**config.mk**
```make
export PLATFORM = asap7
export DESIGN_NAME = silife_spi_slave
export DESIGN_NICKNAME = d
export VERILOG_FILES = /design/src/rtl/silife_spi_pkg.sv /design/src/rtl/silife_sync_edge.sv /design/src/rtl/silife_spi_slave.sv
export SDC_FILE = /design/constraint.sdc
export NUM_CORES = 1
export LEC_CHECK = 0
export BUFFER_PORTS_ARGS = -buffer_cell BUFx2_ASAP7_75t_R
export CELL_PAD_IN_SITES_DETAIL_PLACEMENT = 0
export CELL_PAD_IN_SITES_GLOBAL_PLACEMENT = 1
export CORE_UTILIZATION = 37
export CORNER = TC
export CTS_BUF_LIST = BUFx4_ASAP7_75t_R BUFx8_ASAP7_75t_R BUFx16f_ASAP7_75t_R
export CTS_CLUSTER_DIAMETER = 10
export DETAILED_ROUTE_END_ITERATION = 7
export PLACE_DENSITY = 0.71
export SYNTH_ARGS = -nofsm -noshare
export SYNTH_HDL_FRONTEND = slang
export SYNTH_SLANG_ARGS = --single-unit
```
**constraint.sdc**
```tcl
# times in ps, capacitances in fF
create_clock -name clk -period 270 [get_ports clk]
set_clock_uncertainty 20 [all_clocks]
set_input_delay 13.5 -clock clk [delete_from_list [all_inputs] [get_ports clk]]
set_output_delay 13.5 -clock clk [all_outputs]
set_load 3 [all_outputs]
```
**src/rtl/silife_spi_pkg.sv**
```systemverilog
// Shared constants and types for the SPI slave slice.
//   SPI_WORD_BITS   - default bits per word (MSB first)
//   SPI_SYNC_STAGES - default synchroniser depth (minimum 2)
//   spi_word_t      - a word of SPI_WORD_BITS bits
package silife_spi_pkg;
   localparam int SPI_WORD_BITS   = 16;
   localparam int SPI_SYNC_STAGES = 2;
   typedef logic [SPI_WORD_BITS-1:0] spi_word_t;
endpackage

```
**src/rtl/silife_sync_edge.sv**
```systemverilog
// Multi-stage synchroniser for an asynchronous single-bit input.
// Reports the synchronised level and one-cycle rise/fall pulses.
// All flops reset to 0, so an idle-low input never produces a pulse
// out of reset.
// Ports:
//   clk, reset   - system clock, async active-high reset
//   d            - asynchronous input
//   q            - synchronised level (STAGES clk cycles behind d)
//   rise, fall   - single-cycle pulses on synchronised level changes
// STAGES must be at least 2.
module silife_sync_edge
   import silife_spi_pkg::*;
#(
   parameter int STAGES = SPI_SYNC_STAGES
) (
   input  logic clk,
   input  logic reset,
   input  logic d,
   output logic q,
   output logic rise,
   output logic fall
);

   logic [STAGES-1:0] sync;
   logic              q_d;

   always_ff @(posedge clk or posedge reset) begin
      if (reset) begin
         sync <= '0;
         q_d  <= 1'b0;
      end else begin
         sync <= {sync[STAGES-2:0], d};
         q_d  <= sync[STAGES-1];
      end
   end

   assign q    = sync[STAGES-1];
   assign rise = q & ~q_d;
   assign fall = q_d & ~q;

endmodule

```
**src/rtl/silife_spi_slave.sv**
```systemverilog
// Receive-only SPI slave: deserialises SCK/MOSI into WORD_BITS words,
// MSB first, sampling MOSI on SCK falling edges. Completed words are
// offered on a valid/ready interface; a word that completes while the
// previous one is still unconsumed is dropped and flags a sticky overrun.
// Optional macro: SILIFE_SPI_SLAVE_CS_EN adds i_cs_n framing; without it,
// words are framed purely by bit count.
// Ports:
//   clk, reset       - system clock, async active-high reset
//   i_sck, i_mosi    - asynchronous SPI clock (idle low) and data
//   i_cs_n           - active-low chip select (CS_EN builds only)
//   o_word, o_valid  - last completed word and its valid flag
//   i_ready          - consumer accepts o_word when o_valid && i_ready
//   o_overrun        - sticky dropped-word flag
//   i_clear_overrun  - clears o_overrun (a simultaneous overrun wins)
//   o_busy           - a partial word is in progress
module silife_spi_slave
   import silife_spi_pkg::*;
#(
   parameter int WORD_BITS   = SPI_WORD_BITS,
   parameter int SYNC_STAGES = SPI_SYNC_STAGES
) (
   input  logic                 clk,
   input  logic                 reset,
   input  logic                 i_sck,
   input  logic                 i_mosi,
`ifdef SILIFE_SPI_SLAVE_CS_EN
   input  logic                 i_cs_n,
`endif
   output logic [WORD_BITS-1:0] o_word,
   output logic                 o_valid,
   input  logic                 i_ready,
   output logic                 o_overrun,
   input  logic                 i_clear_overrun,
   output logic                 o_busy
);

   localparam int CNT_W = (WORD_BITS > 2) ? $clog2(WORD_BITS) : 1;
   localparam logic [CNT_W-1:0] LAST_BIT = CNT_W'(WORD_BITS - 1);

   logic                 sck_sync, sck_rise, sck_fall;
   logic                 mosi_sync, mosi_rise, mosi_fall;
   logic                 cs_idle;
   logic [CNT_W-1:0]     count;
   logic [WORD_BITS-1:0] shift, shift_nxt;
   logic                 word_done;
   logic                 unused_edges;

   silife_sync_edge #(.STAGES(SYNC_STAGES)) u_sck_sync (
      .clk   (clk),
      .reset (reset),
      .d     (i_sck),
      .q     (sck_sync),
      .rise  (sck_rise),
      .fall  (sck_fall)
   );

   // MOSI goes through the same depth as SCK so that on a synchronised
   // falling edge mosi_sync holds the bit that was stable at the pin fall.
   silife_sync_edge #(.STAGES(SYNC_STAGES)) u_mosi_sync (
      .clk   (clk),
      .reset (reset),
      .d     (i_mosi),
      .q     (mosi_sync),
      .rise  (mosi_rise),
      .fall  (mosi_fall)
   );

`ifdef SILIFE_SPI_SLAVE_CS_EN
   logic cs_rise, cs_fall;

   // Synced CS high means deselected: partial word is discarded.
   silife_sync_edge #(.STAGES(SYNC_STAGES)) u_cs_sync (
      .clk   (clk),
      .reset (reset),
      .d     (i_cs_n),
      .q     (cs_idle),
      .rise  (cs_rise),
      .fall  (cs_fall)
   );
   assign unused_edges = &{1'b0, sck_sync, sck_rise, mosi_rise, mosi_fall,
                           cs_rise, cs_fall};
`else
   assign cs_idle      = 1'b0;
   assign unused_edges = &{1'b0, sck_sync, sck_rise, mosi_rise, mosi_fall};
`endif

   assign shift_nxt = {shift[WORD_BITS-2:0], mosi_sync};
   assign word_done = sck_fall && !cs_idle && (count == LAST_BIT);

   always_ff @(posedge clk or posedge reset) begin
      if (reset) begin
         shift     <= '0;
         count     <= '0;
         o_word    <= '0;
         o_valid   <= 1'b0;
         o_overrun <= 1'b0;
      end else begin
         if (o_valid && i_ready)
            o_valid <= 1'b0;

         if (cs_idle) begin
            count <= '0;
         end else if (sck_fall) begin
            shift <= shift_nxt;
            count <= (count == LAST_BIT) ? '0 : count + 1'b1;
         end

         // A word completing in the same cycle as a pop replaces the
         // popped word; otherwise an unconsumed word blocks the new one.
         if (word_done && (!o_valid || i_ready)) begin
            o_word  <= shift_nxt;
            o_valid <= 1'b1;
         end

         if (i_clear_overrun)
            o_overrun <= 1'b0;
         if (word_done && o_valid && !i_ready)
            o_overrun <= 1'b1;
      end
   end

   assign o_busy = (count != '0);

endmodule

```
== Word level (Yosys, flattened, before mapping) ==
Cells that the tools add are included.

* Eq/ne operators: 1
* Reduce and logical (&&, ||, !) cells: 11
* Bitwise operators: 2
* Multiplexer cells: 5
* Add/sub/neg operators: 1

{| class="wikitable"
|+ Operator list
! kind !! number
|-
| $logic_and A1 B1 Y1 || 5
|-
| $add A4 B1 Y4 const B || 1
|-
| $eq A4 B4 Y1 const B || 1
|-
| $mux W1 || 4
|-
| $mux W4 || 1
|-
| $reduce_bool A2 Y1 || 2
|-
| $reduce_bool A4 Y1 || 1
|-
| $logic_not A1 Y1 || 2
|-
| $and A1 B1 Y1 || 1
|-
| $logic_or A1 B1 Y1 || 1
|-
| $not A1 Y1 || 1
|}

* Word-level logic and storage cells: 28
* Flip-flop bits (word level): 42
* Output and inout bits: 19

== Longest topological paths before layout ==
Gate-level depths: netlist of run 1.

* Depth in word-level cells: 6
* Mapped depth: 7
* Depth with buffers taken out: 4

== Cells and area by module ==
A second synthesis of run 1 with hierarchy kept.

* Cell total of the unflattened synthesis: 170
* Area total of the unflattened synthesis: 26.871 µm²

{| class="wikitable"
|+ By module, submodules not included
! module !! area each (µm²) !! instances !! cells each
|-
| silife_spi_slave || 23.692 || 1 || 152
|-
| silife_sync_edge || 1.589 || 2 || 9
|}

== Worst setup path before layout of run 1 ==
No wires, ideal clock.

* Kind: register to register
* Start: register count[0]
* End: register o_word[1]
* Period minus slack after synthesis: 271.6 ps
* Path buffers: 2
* Path slack: -1.6 ps
* Arrival: 226.7 ps
* Stages on the path, launching flop included: 7
* Library setup time: 24.8 ps
* Path through: DFFASRHQNx1 OR2x2 OR5x1 BUFx6f BUFx6f OA21x2 AOI21x1

* Word-level cells in the longest chain between the ends: 3

{| class="wikitable"
|+ Ends and longest elaborated chain
! element !! line !! text
|-
| start, declared || silife_spi_slave.sv:43 || <nowiki>logic [CNT_W-1:0] count;</nowiki>
|-
| start signal, assigned || silife_spi_slave.sv:105 || <nowiki>count <= (count == LAST_BIT) ? '0 : count + 1'b1;</nowiki>
|-
| $eq A4 B4 Y1 || silife_spi_slave.sv:88 || <nowiki>assign word_done = sck_fall && !cs_idle && (count == LAST_BIT);</nowiki>
|-
| $logic_and A1 B1 Y1 || silife_spi_slave.sv:88 ||
|-
| $logic_and A1 B1 Y1 || silife_spi_slave.sv:110 || <nowiki>if (word_done && (!o_valid || i_ready)) begin</nowiki>
|-
| end signal, assigned || silife_spi_slave.sv:111 || <nowiki>o_word <= shift_nxt;</nowiki>
|-
| end, declared || silife_spi_slave.sv:29 || <nowiki>output logic [WORD_BITS-1:0] o_word,</nowiki>
|}

No other way between the ends.
A chain may end at the register's enable or synchronous reset.

== Worst setup path in the final report of run 1 ==
* Start: register count[1]
* End: register o_word[5]

The elaborated chain is that of the path after synthesis.

==> impl_results.md, run 1 <==
* WL per Instance at 1.39 um
* Max incr delay on CP at 70 ps
* Simple-Gate Fraction of Synth Area at 8.92%
* Worst Path Buf+Inv at 2
* Crit path launch type: flop
* Io pins at 25
* Compound-Gate Fraction of Synth Area at 20.4%
* Iter 0 DRT Violations at 22
* Clock Latency Late Sink at 56 ps
* Crit path launch: count[1]$_DFFE_PP0P_
* Worst reg2reg startpoint: count[1]$_DFFE_PP0P_
* Final setup fails at 0
* Area delta synth->final at 27.1%
* Slew of the pin with the lowest slew margin at 129 ps
* Most used cell, CP: BUFx6f
* Req. time, crit path at 301 ps
* RSZ-0062 raised after global routing: no
* Outcome: completed
* Critical path type: flop to flop
* Antenna cells at 0
* Seq cells post-synth at 42
* GRT overflow at 0
* PortBufs at 24
* Die X at 10.5 um
* Worst-path clk slew at 24 ps
* Pwr dens at 16700 nW/um^2
* Worst vdd ir at 4.36 mV
* Row Count at 31
* Final period utilization at 94.9%
* Yosys warning total at 1
* Final setup TNS at 0 ps
* Flop-to-flop setup slack at 14 ps
* Minimum clock period at 256 ps
* Largest net degree at the start of global routing at 43
* Final hold viol count at 0
* HP Class: primary input to flop
* Via density per instance at 5.44
* Die area at 109 um^2
* Initial core utilization at 37.6%
* Slew Limit Fails at 0
* Detailed Routing Iterations Pass 1 at 2
* Leading cell types in the layout, fill and taps excluded: DFFASRHQNx1, TIEHIx1, BUFx2, AOI21x1, INVx1
* Largest family of logic cells by synthesized area: compound AO/OA/AOI/OAI gates
* Core area at 70.5 um^2
* Sequential area share after synthesis at 60.1%
* Max_slew headroom at 59.7%
* Total GRT Usage at 5.13%
* Critical-path cell list: OR2x2, OR5x1, BUFx6f, NOR2x2, BUFx6f, AOI21x1
* Num CTS Buffers at 5
* Die H at 10.5 um
* Xor-xnor portion of the synthesized cell area at 2.42%
* FMAX at 3900 MHz
* Post-DP HPWL at 279 um
* Fin area at 33.7 um^2
* Hold_ws at 2.95 ps
* Max-cap violations at 0
* CTS Sinks at 42
* Cts repair resizes at 0
* Netlist cell types at 19
* Synth Area per Inst at 0.173 um^2
* Mapped cell area at 26.5 um^2
* Crit path max fanout at 19
* TritonCTS clock tree: done
* Crit path max-delay family: simple AND/OR/NAND/NOR gates
* First-pass GRT wire length at 726 um
* DR DRC count at 0
* Synthesized instance count at 153
* Layout cell share with drive strength beyond 1 at 33.9%
* CP arrival at 287 ps
* Gpl congestion at 0.519
* H-tree levels at 2
* CTS max path bufs at 2
* Detailed Route WL at 424 um
* Antenna-violating nets left at 0
* Worst hold path startpoint: i_sck
* Critical path's slowest cell: DFFASRHQNx1
* Adder-cell share of the synthesized area at 0%
* Leakage at 24.6 nW
* DR vias at 1654
* Vias in the first global route at 1533
* Root Driver: BUFx4
* Crit end category: flop
* Placed cell area at 31.4 um^2
* Final net count at 247
repair_timing:
item                                    CTS  global route
hold buffers                             15             0
setup buffers                             0             3
endpoints found under the setup margin    0            16
endpoints found under the hold margin    46             0
synthesized netlist by cell type:
library cell	count	area (um^2)
INVx1	24	1.05
BUFx6f	3	0.437
BUFx12f	1	0.262
OR2x2	2	0.175
INVx3	1	0.0729
NOR2x2	2	0.292
OR5x1	1	0.117
XOR2x2	4	0.642
BUFx2	3	0.219
AND3x1	15	1.31
AND4x2	1	0.117
OR3x1	2	0.175
AOI21x1	31	3.62
OAI22x1	1	0.146
TIEHIx1	1	0.0437
DFFASRHQNx1	42	15.9
BUFx3	1	0.0875
OA21x2	16	1.63
NAND2x1	2	0.175
logic make-up (layout without fill, tap and decap cells):
group           after synthesis  in the layout
xor+xnor                      4              4
other cells                   1             42
compound gates               48             48
flops                        42             42
buf+inv                      33             81
simple gates                 25             25
where the power goes:
part / leakage [nW] / switching [mW] / internal, mW
combinational: 15.5 / 0.0850 / 0.0878
clock: 0.989 / 0.0611 / 0.0490
sequential: 8.13 / 0.0395 / 0.240
layout make-up:
| type | count | area (um^2) |
|---|---|---|
| timing repair buffer | 48 | 3.75 |
| clock inverter | 2 | 0.146 |
| fill | 379 | 36.8 |
| clock buffer | 6 | 0.685 |
| inverter | 25 | 1.12 |
| multi-input combinational | 77 | 8.40 |
| tie | 42 | 1.84 |
| sequential | 42 | 15.9 |
| tap | 62 | 1.81 |
tightest hold or removal path: stages:
cell and delay [ps]:
BUFx2 15, BUFx2 17, BUFx2 17, BUFx2 17
BUFx2 17
layer usage:
metal  GRT usage (%)  routed length, um  up-vias
M7                 0                  0        -
M6                 0                  0        0
M5              1.95                 15        0
M4              1.73                 27       14
M3              10.1                211       63
M2              11.3                169      948
M1                 -                  -      629
registers in the layout, summed over array words and instances (netlist names):
name	flops
count	4
o_overrun	1
o_valid	1
o_word	16
shift	15
u_mosi_sync.sync	2
u_sck_sync.q_d	1
u_sck_sync.sync	2
stage by stage:
step                utilization (%)  instances  setup slack (ps)  power, mW
global placement               44.6        278              13.3      0.454
floorplan                         -        194              7.91      0.412
finish                         47.7        304              13.7      0.562
global route                   47.7        304              8.66      0.585
CTS                            47.3        301              2.60      0.565
detailed placement             44.6        278              8.03      0.455
worst paths after layout:
path                                                      end  cells after the start
worst min-delay path             u_sck_sync.sync[0]$_DFF_PP0_                      5
worst min register to register   u_sck_sync.sync[1]$_DFF_PP0_                      1
worst max-delay path                    o_word[5]$_DFFE_PP0P_                      6
worst max register to register          o_word[5]$_DFFE_PP0P_                      6
min in group asynchronous       u_mosi_sync.sync[0]$_DFF_PP0_                      5
max in group asynchronous               o_word[9]$_DFFE_PP0P_                      5
(Power assumes the default switching activity.)
==> run 2: changes to the inputs <==
- RECOVER_POWER: unset -> 50
==> impl_results.md, run 2 (synthesis gave the netlist of run 1 again) <==
* Leading cell types in the layout, fill and taps excluded: DFFASRHQNx1, TIEHIx1, BUFx2, AOI21x1, INVx1
* Detailed Route WL at 423 um
* Crit path max-delay family: simple AND/OR/NAND/NOR gates
* Slew Limit Fails at 0
* Detailed Routing Iterations Pass 1 at 2
* Switching pwr at 185 uW
* Worst reg2reg startpoint: count[1]$_DFFE_PP0P_
* Die H at 10.5 um
* Largest register by flop count: o_word
* Flop-to-flop setup slack at 14 ps
* Layout cell share with drive strength beyond 1 at 33.9%
* Die area at 109 um^2
* Worst Setup EP: o_word[5]$_DFFE_PP0P_
* Sw frac at 33.0%
* Num CTS Buffers at 5
* Clock power share at 19.6%
* Crit end category: flop
* Worst Path Buf+Inv at 2
* Crit path max fanout at 19
* First-pass GRT wire length at 726 um
* Final setup TNS at 0 ps
* WL per Instance at 1.39 um
* Final hold viol count at 0
* Io pins at 25
* Die X at 10.5 um
* Tot Pwr at 561 uW
* Cell Int Power at 376 uW
* Biggest regs: o_word (16), shift (15), count (4)
* Fill cells at 380
* Most used cell, CP: BUFx6f
* DR vias at 1653
* Gpl congestion at 0.519
* Crit path launch type: flop
* FMAX at 3900 MHz
* Setup ws final at 13.7 ps
* Via density per instance at 5.44
* CTS max path bufs at 2
* H-tree levels at 2
* GRT overflow at 0
* Root Driver: BUFx4
* Sequential Power Share at 49.8%
* Iter 0 DRT Violations at 15
* Largest register FFs at 16
* Outcome: completed
* Largest net degree at the start of global routing at 43
* Final period utilization at 94.9%
* Worst-path clk slew at 24 ps
* Final setup fails at 0
* Final net count at 247
* Leakage at 24.5 nW
* RSZ-0062 raised after global routing: no
* Pwr dens at 16700 nW/um^2
* Row Count at 31
* Antenna-violating nets left at 0
* DR DRC count at 0
* Core area at 70.5 um^2
* Initial core utilization at 37.6%
* Req. time, crit path at 301 ps
* Cts repair resizes at 0
* Comb pwr share at 30.6%
* Max-cap violations at 0
* PortBufs at 24
* Critical R2R Capture: o_word[5]$_DFFE_PP0P_
* Max_slew headroom at 43.3%
* Antenna cells at 0
* Clock Latency Late Sink at 56 ps
* Critical path type: flop to flop
* CP arrival at 287 ps
* Critical-path cell list: OR2x2, OR5x1, BUFx6f, NOR2x2, BUFx6f, AOI21x1
* Vias in the first global route at 1533
* CTS Sinks at 42
* Max incr delay on CP at 70 ps
* Worst vdd ir at 4.36 mV
* HP Class: primary input to flop
* Minimum clock period at 256 ps
* Area delta synth->final at 27.0%
* R2R depth at 6
* Slew of the pin with the lowest slew margin at 181 ps
* TritonCTS clock tree: done
* Crit path launch: count[1]$_DFFE_PP0P_
* Post-DP HPWL at 279 um
* Total GRT Usage at 5.13%
* Critical path's slowest cell: DFFASRHQNx1
* Critical path depth in cells at 6
* Place WS at 8.03 ps
run 2: cell count changes in the layout (fill, tap and decap cells not counted):
cell   previous run  this run
BUFx2            39        41
BUFx3             7         5
run 2: metrics by stage:
stage,utilization (%),cell area [um^2],cells,hold WS (ps)
final,47.7,33.6,304,2.95
after global routing,47.7,33.6,304,0.989
after CTS,47.3,33.3,301,1.77
after detailed placement,44.6,31.4,278,-0.995
after global placement,44.6,31.4,278,-1.08
after floorplan,-,28.4,194,-16.9
run 2: power by group through the flow:
stage / Clock (mW) / Sequential (mW) / Combinational [mW]
finish: 0.110 / 0.279 / 0.172
detailed placement: 0 / 0.286 / 0.170
global placement: 0 / 0.285 / 0.169
global route: 0.118 / 0.284 / 0.181
floorplan: 0 / 0.281 / 0.131
CTS: 0.112 / 0.280 / 0.173
run 2: area by class of cell:
type	instances	area (um^2)	area share, %
timing repair buffer	48	3.72	11.1
sequential	42	15.9	47.3
multi-input combinational	77	8.40	25.0
tap	62	1.81	5.37
clock buffer	6	0.685	2.04
inverter	25	1.12	3.34
tie	42	1.84	5.46
clock inverter	2	0.146	0.433
run 2: what timing repair did:
action / in CTS / in global routing
setup buffers: 0 / 3
endpoints found under the hold margin: 46 / 0
hold buffers: 15 / 0
endpoints found under the setup margin: 0 / 16
run 2: worst min path at each step:
stage / startpoint / to / slack, ps / cells after the start
after CTS: i_sck / u_sck_sync.sync[0]$_DFF_PP0_ / 2 / 5
after floorplan: i_mosi / u_mosi_sync.sync[0]$_DFF_PP0_ / -17 / 0
after global placement: i_mosi / u_mosi_sync.sync[0]$_DFF_PP0_ / -1 / 1
after detailed placement: i_mosi / u_mosi_sync.sync[0]$_DFF_PP0_ / -1 / 1
final: i_sck / u_sck_sync.sync[0]$_DFF_PP0_ / 3 / 5
after global routing: i_mosi / u_mosi_sync.sync[0]$_DFF_PP0_ / 1 / 5
run 2: per-layer routing:
layer  vias up  routed length, um  track usage (%)
M1         629                  -                -
M2         945                169             11.3
M3          65                210             10.1
M4          14                 27             1.73
M5           0                 15             1.95
M6           0                  0                0
M7           -                  0                0
run 2: worst min-delay path, stage by stage:
cell	delay, ps
BUFx2	15
BUFx2	17
BUFx2	17
BUFx2	17
BUFx2	17
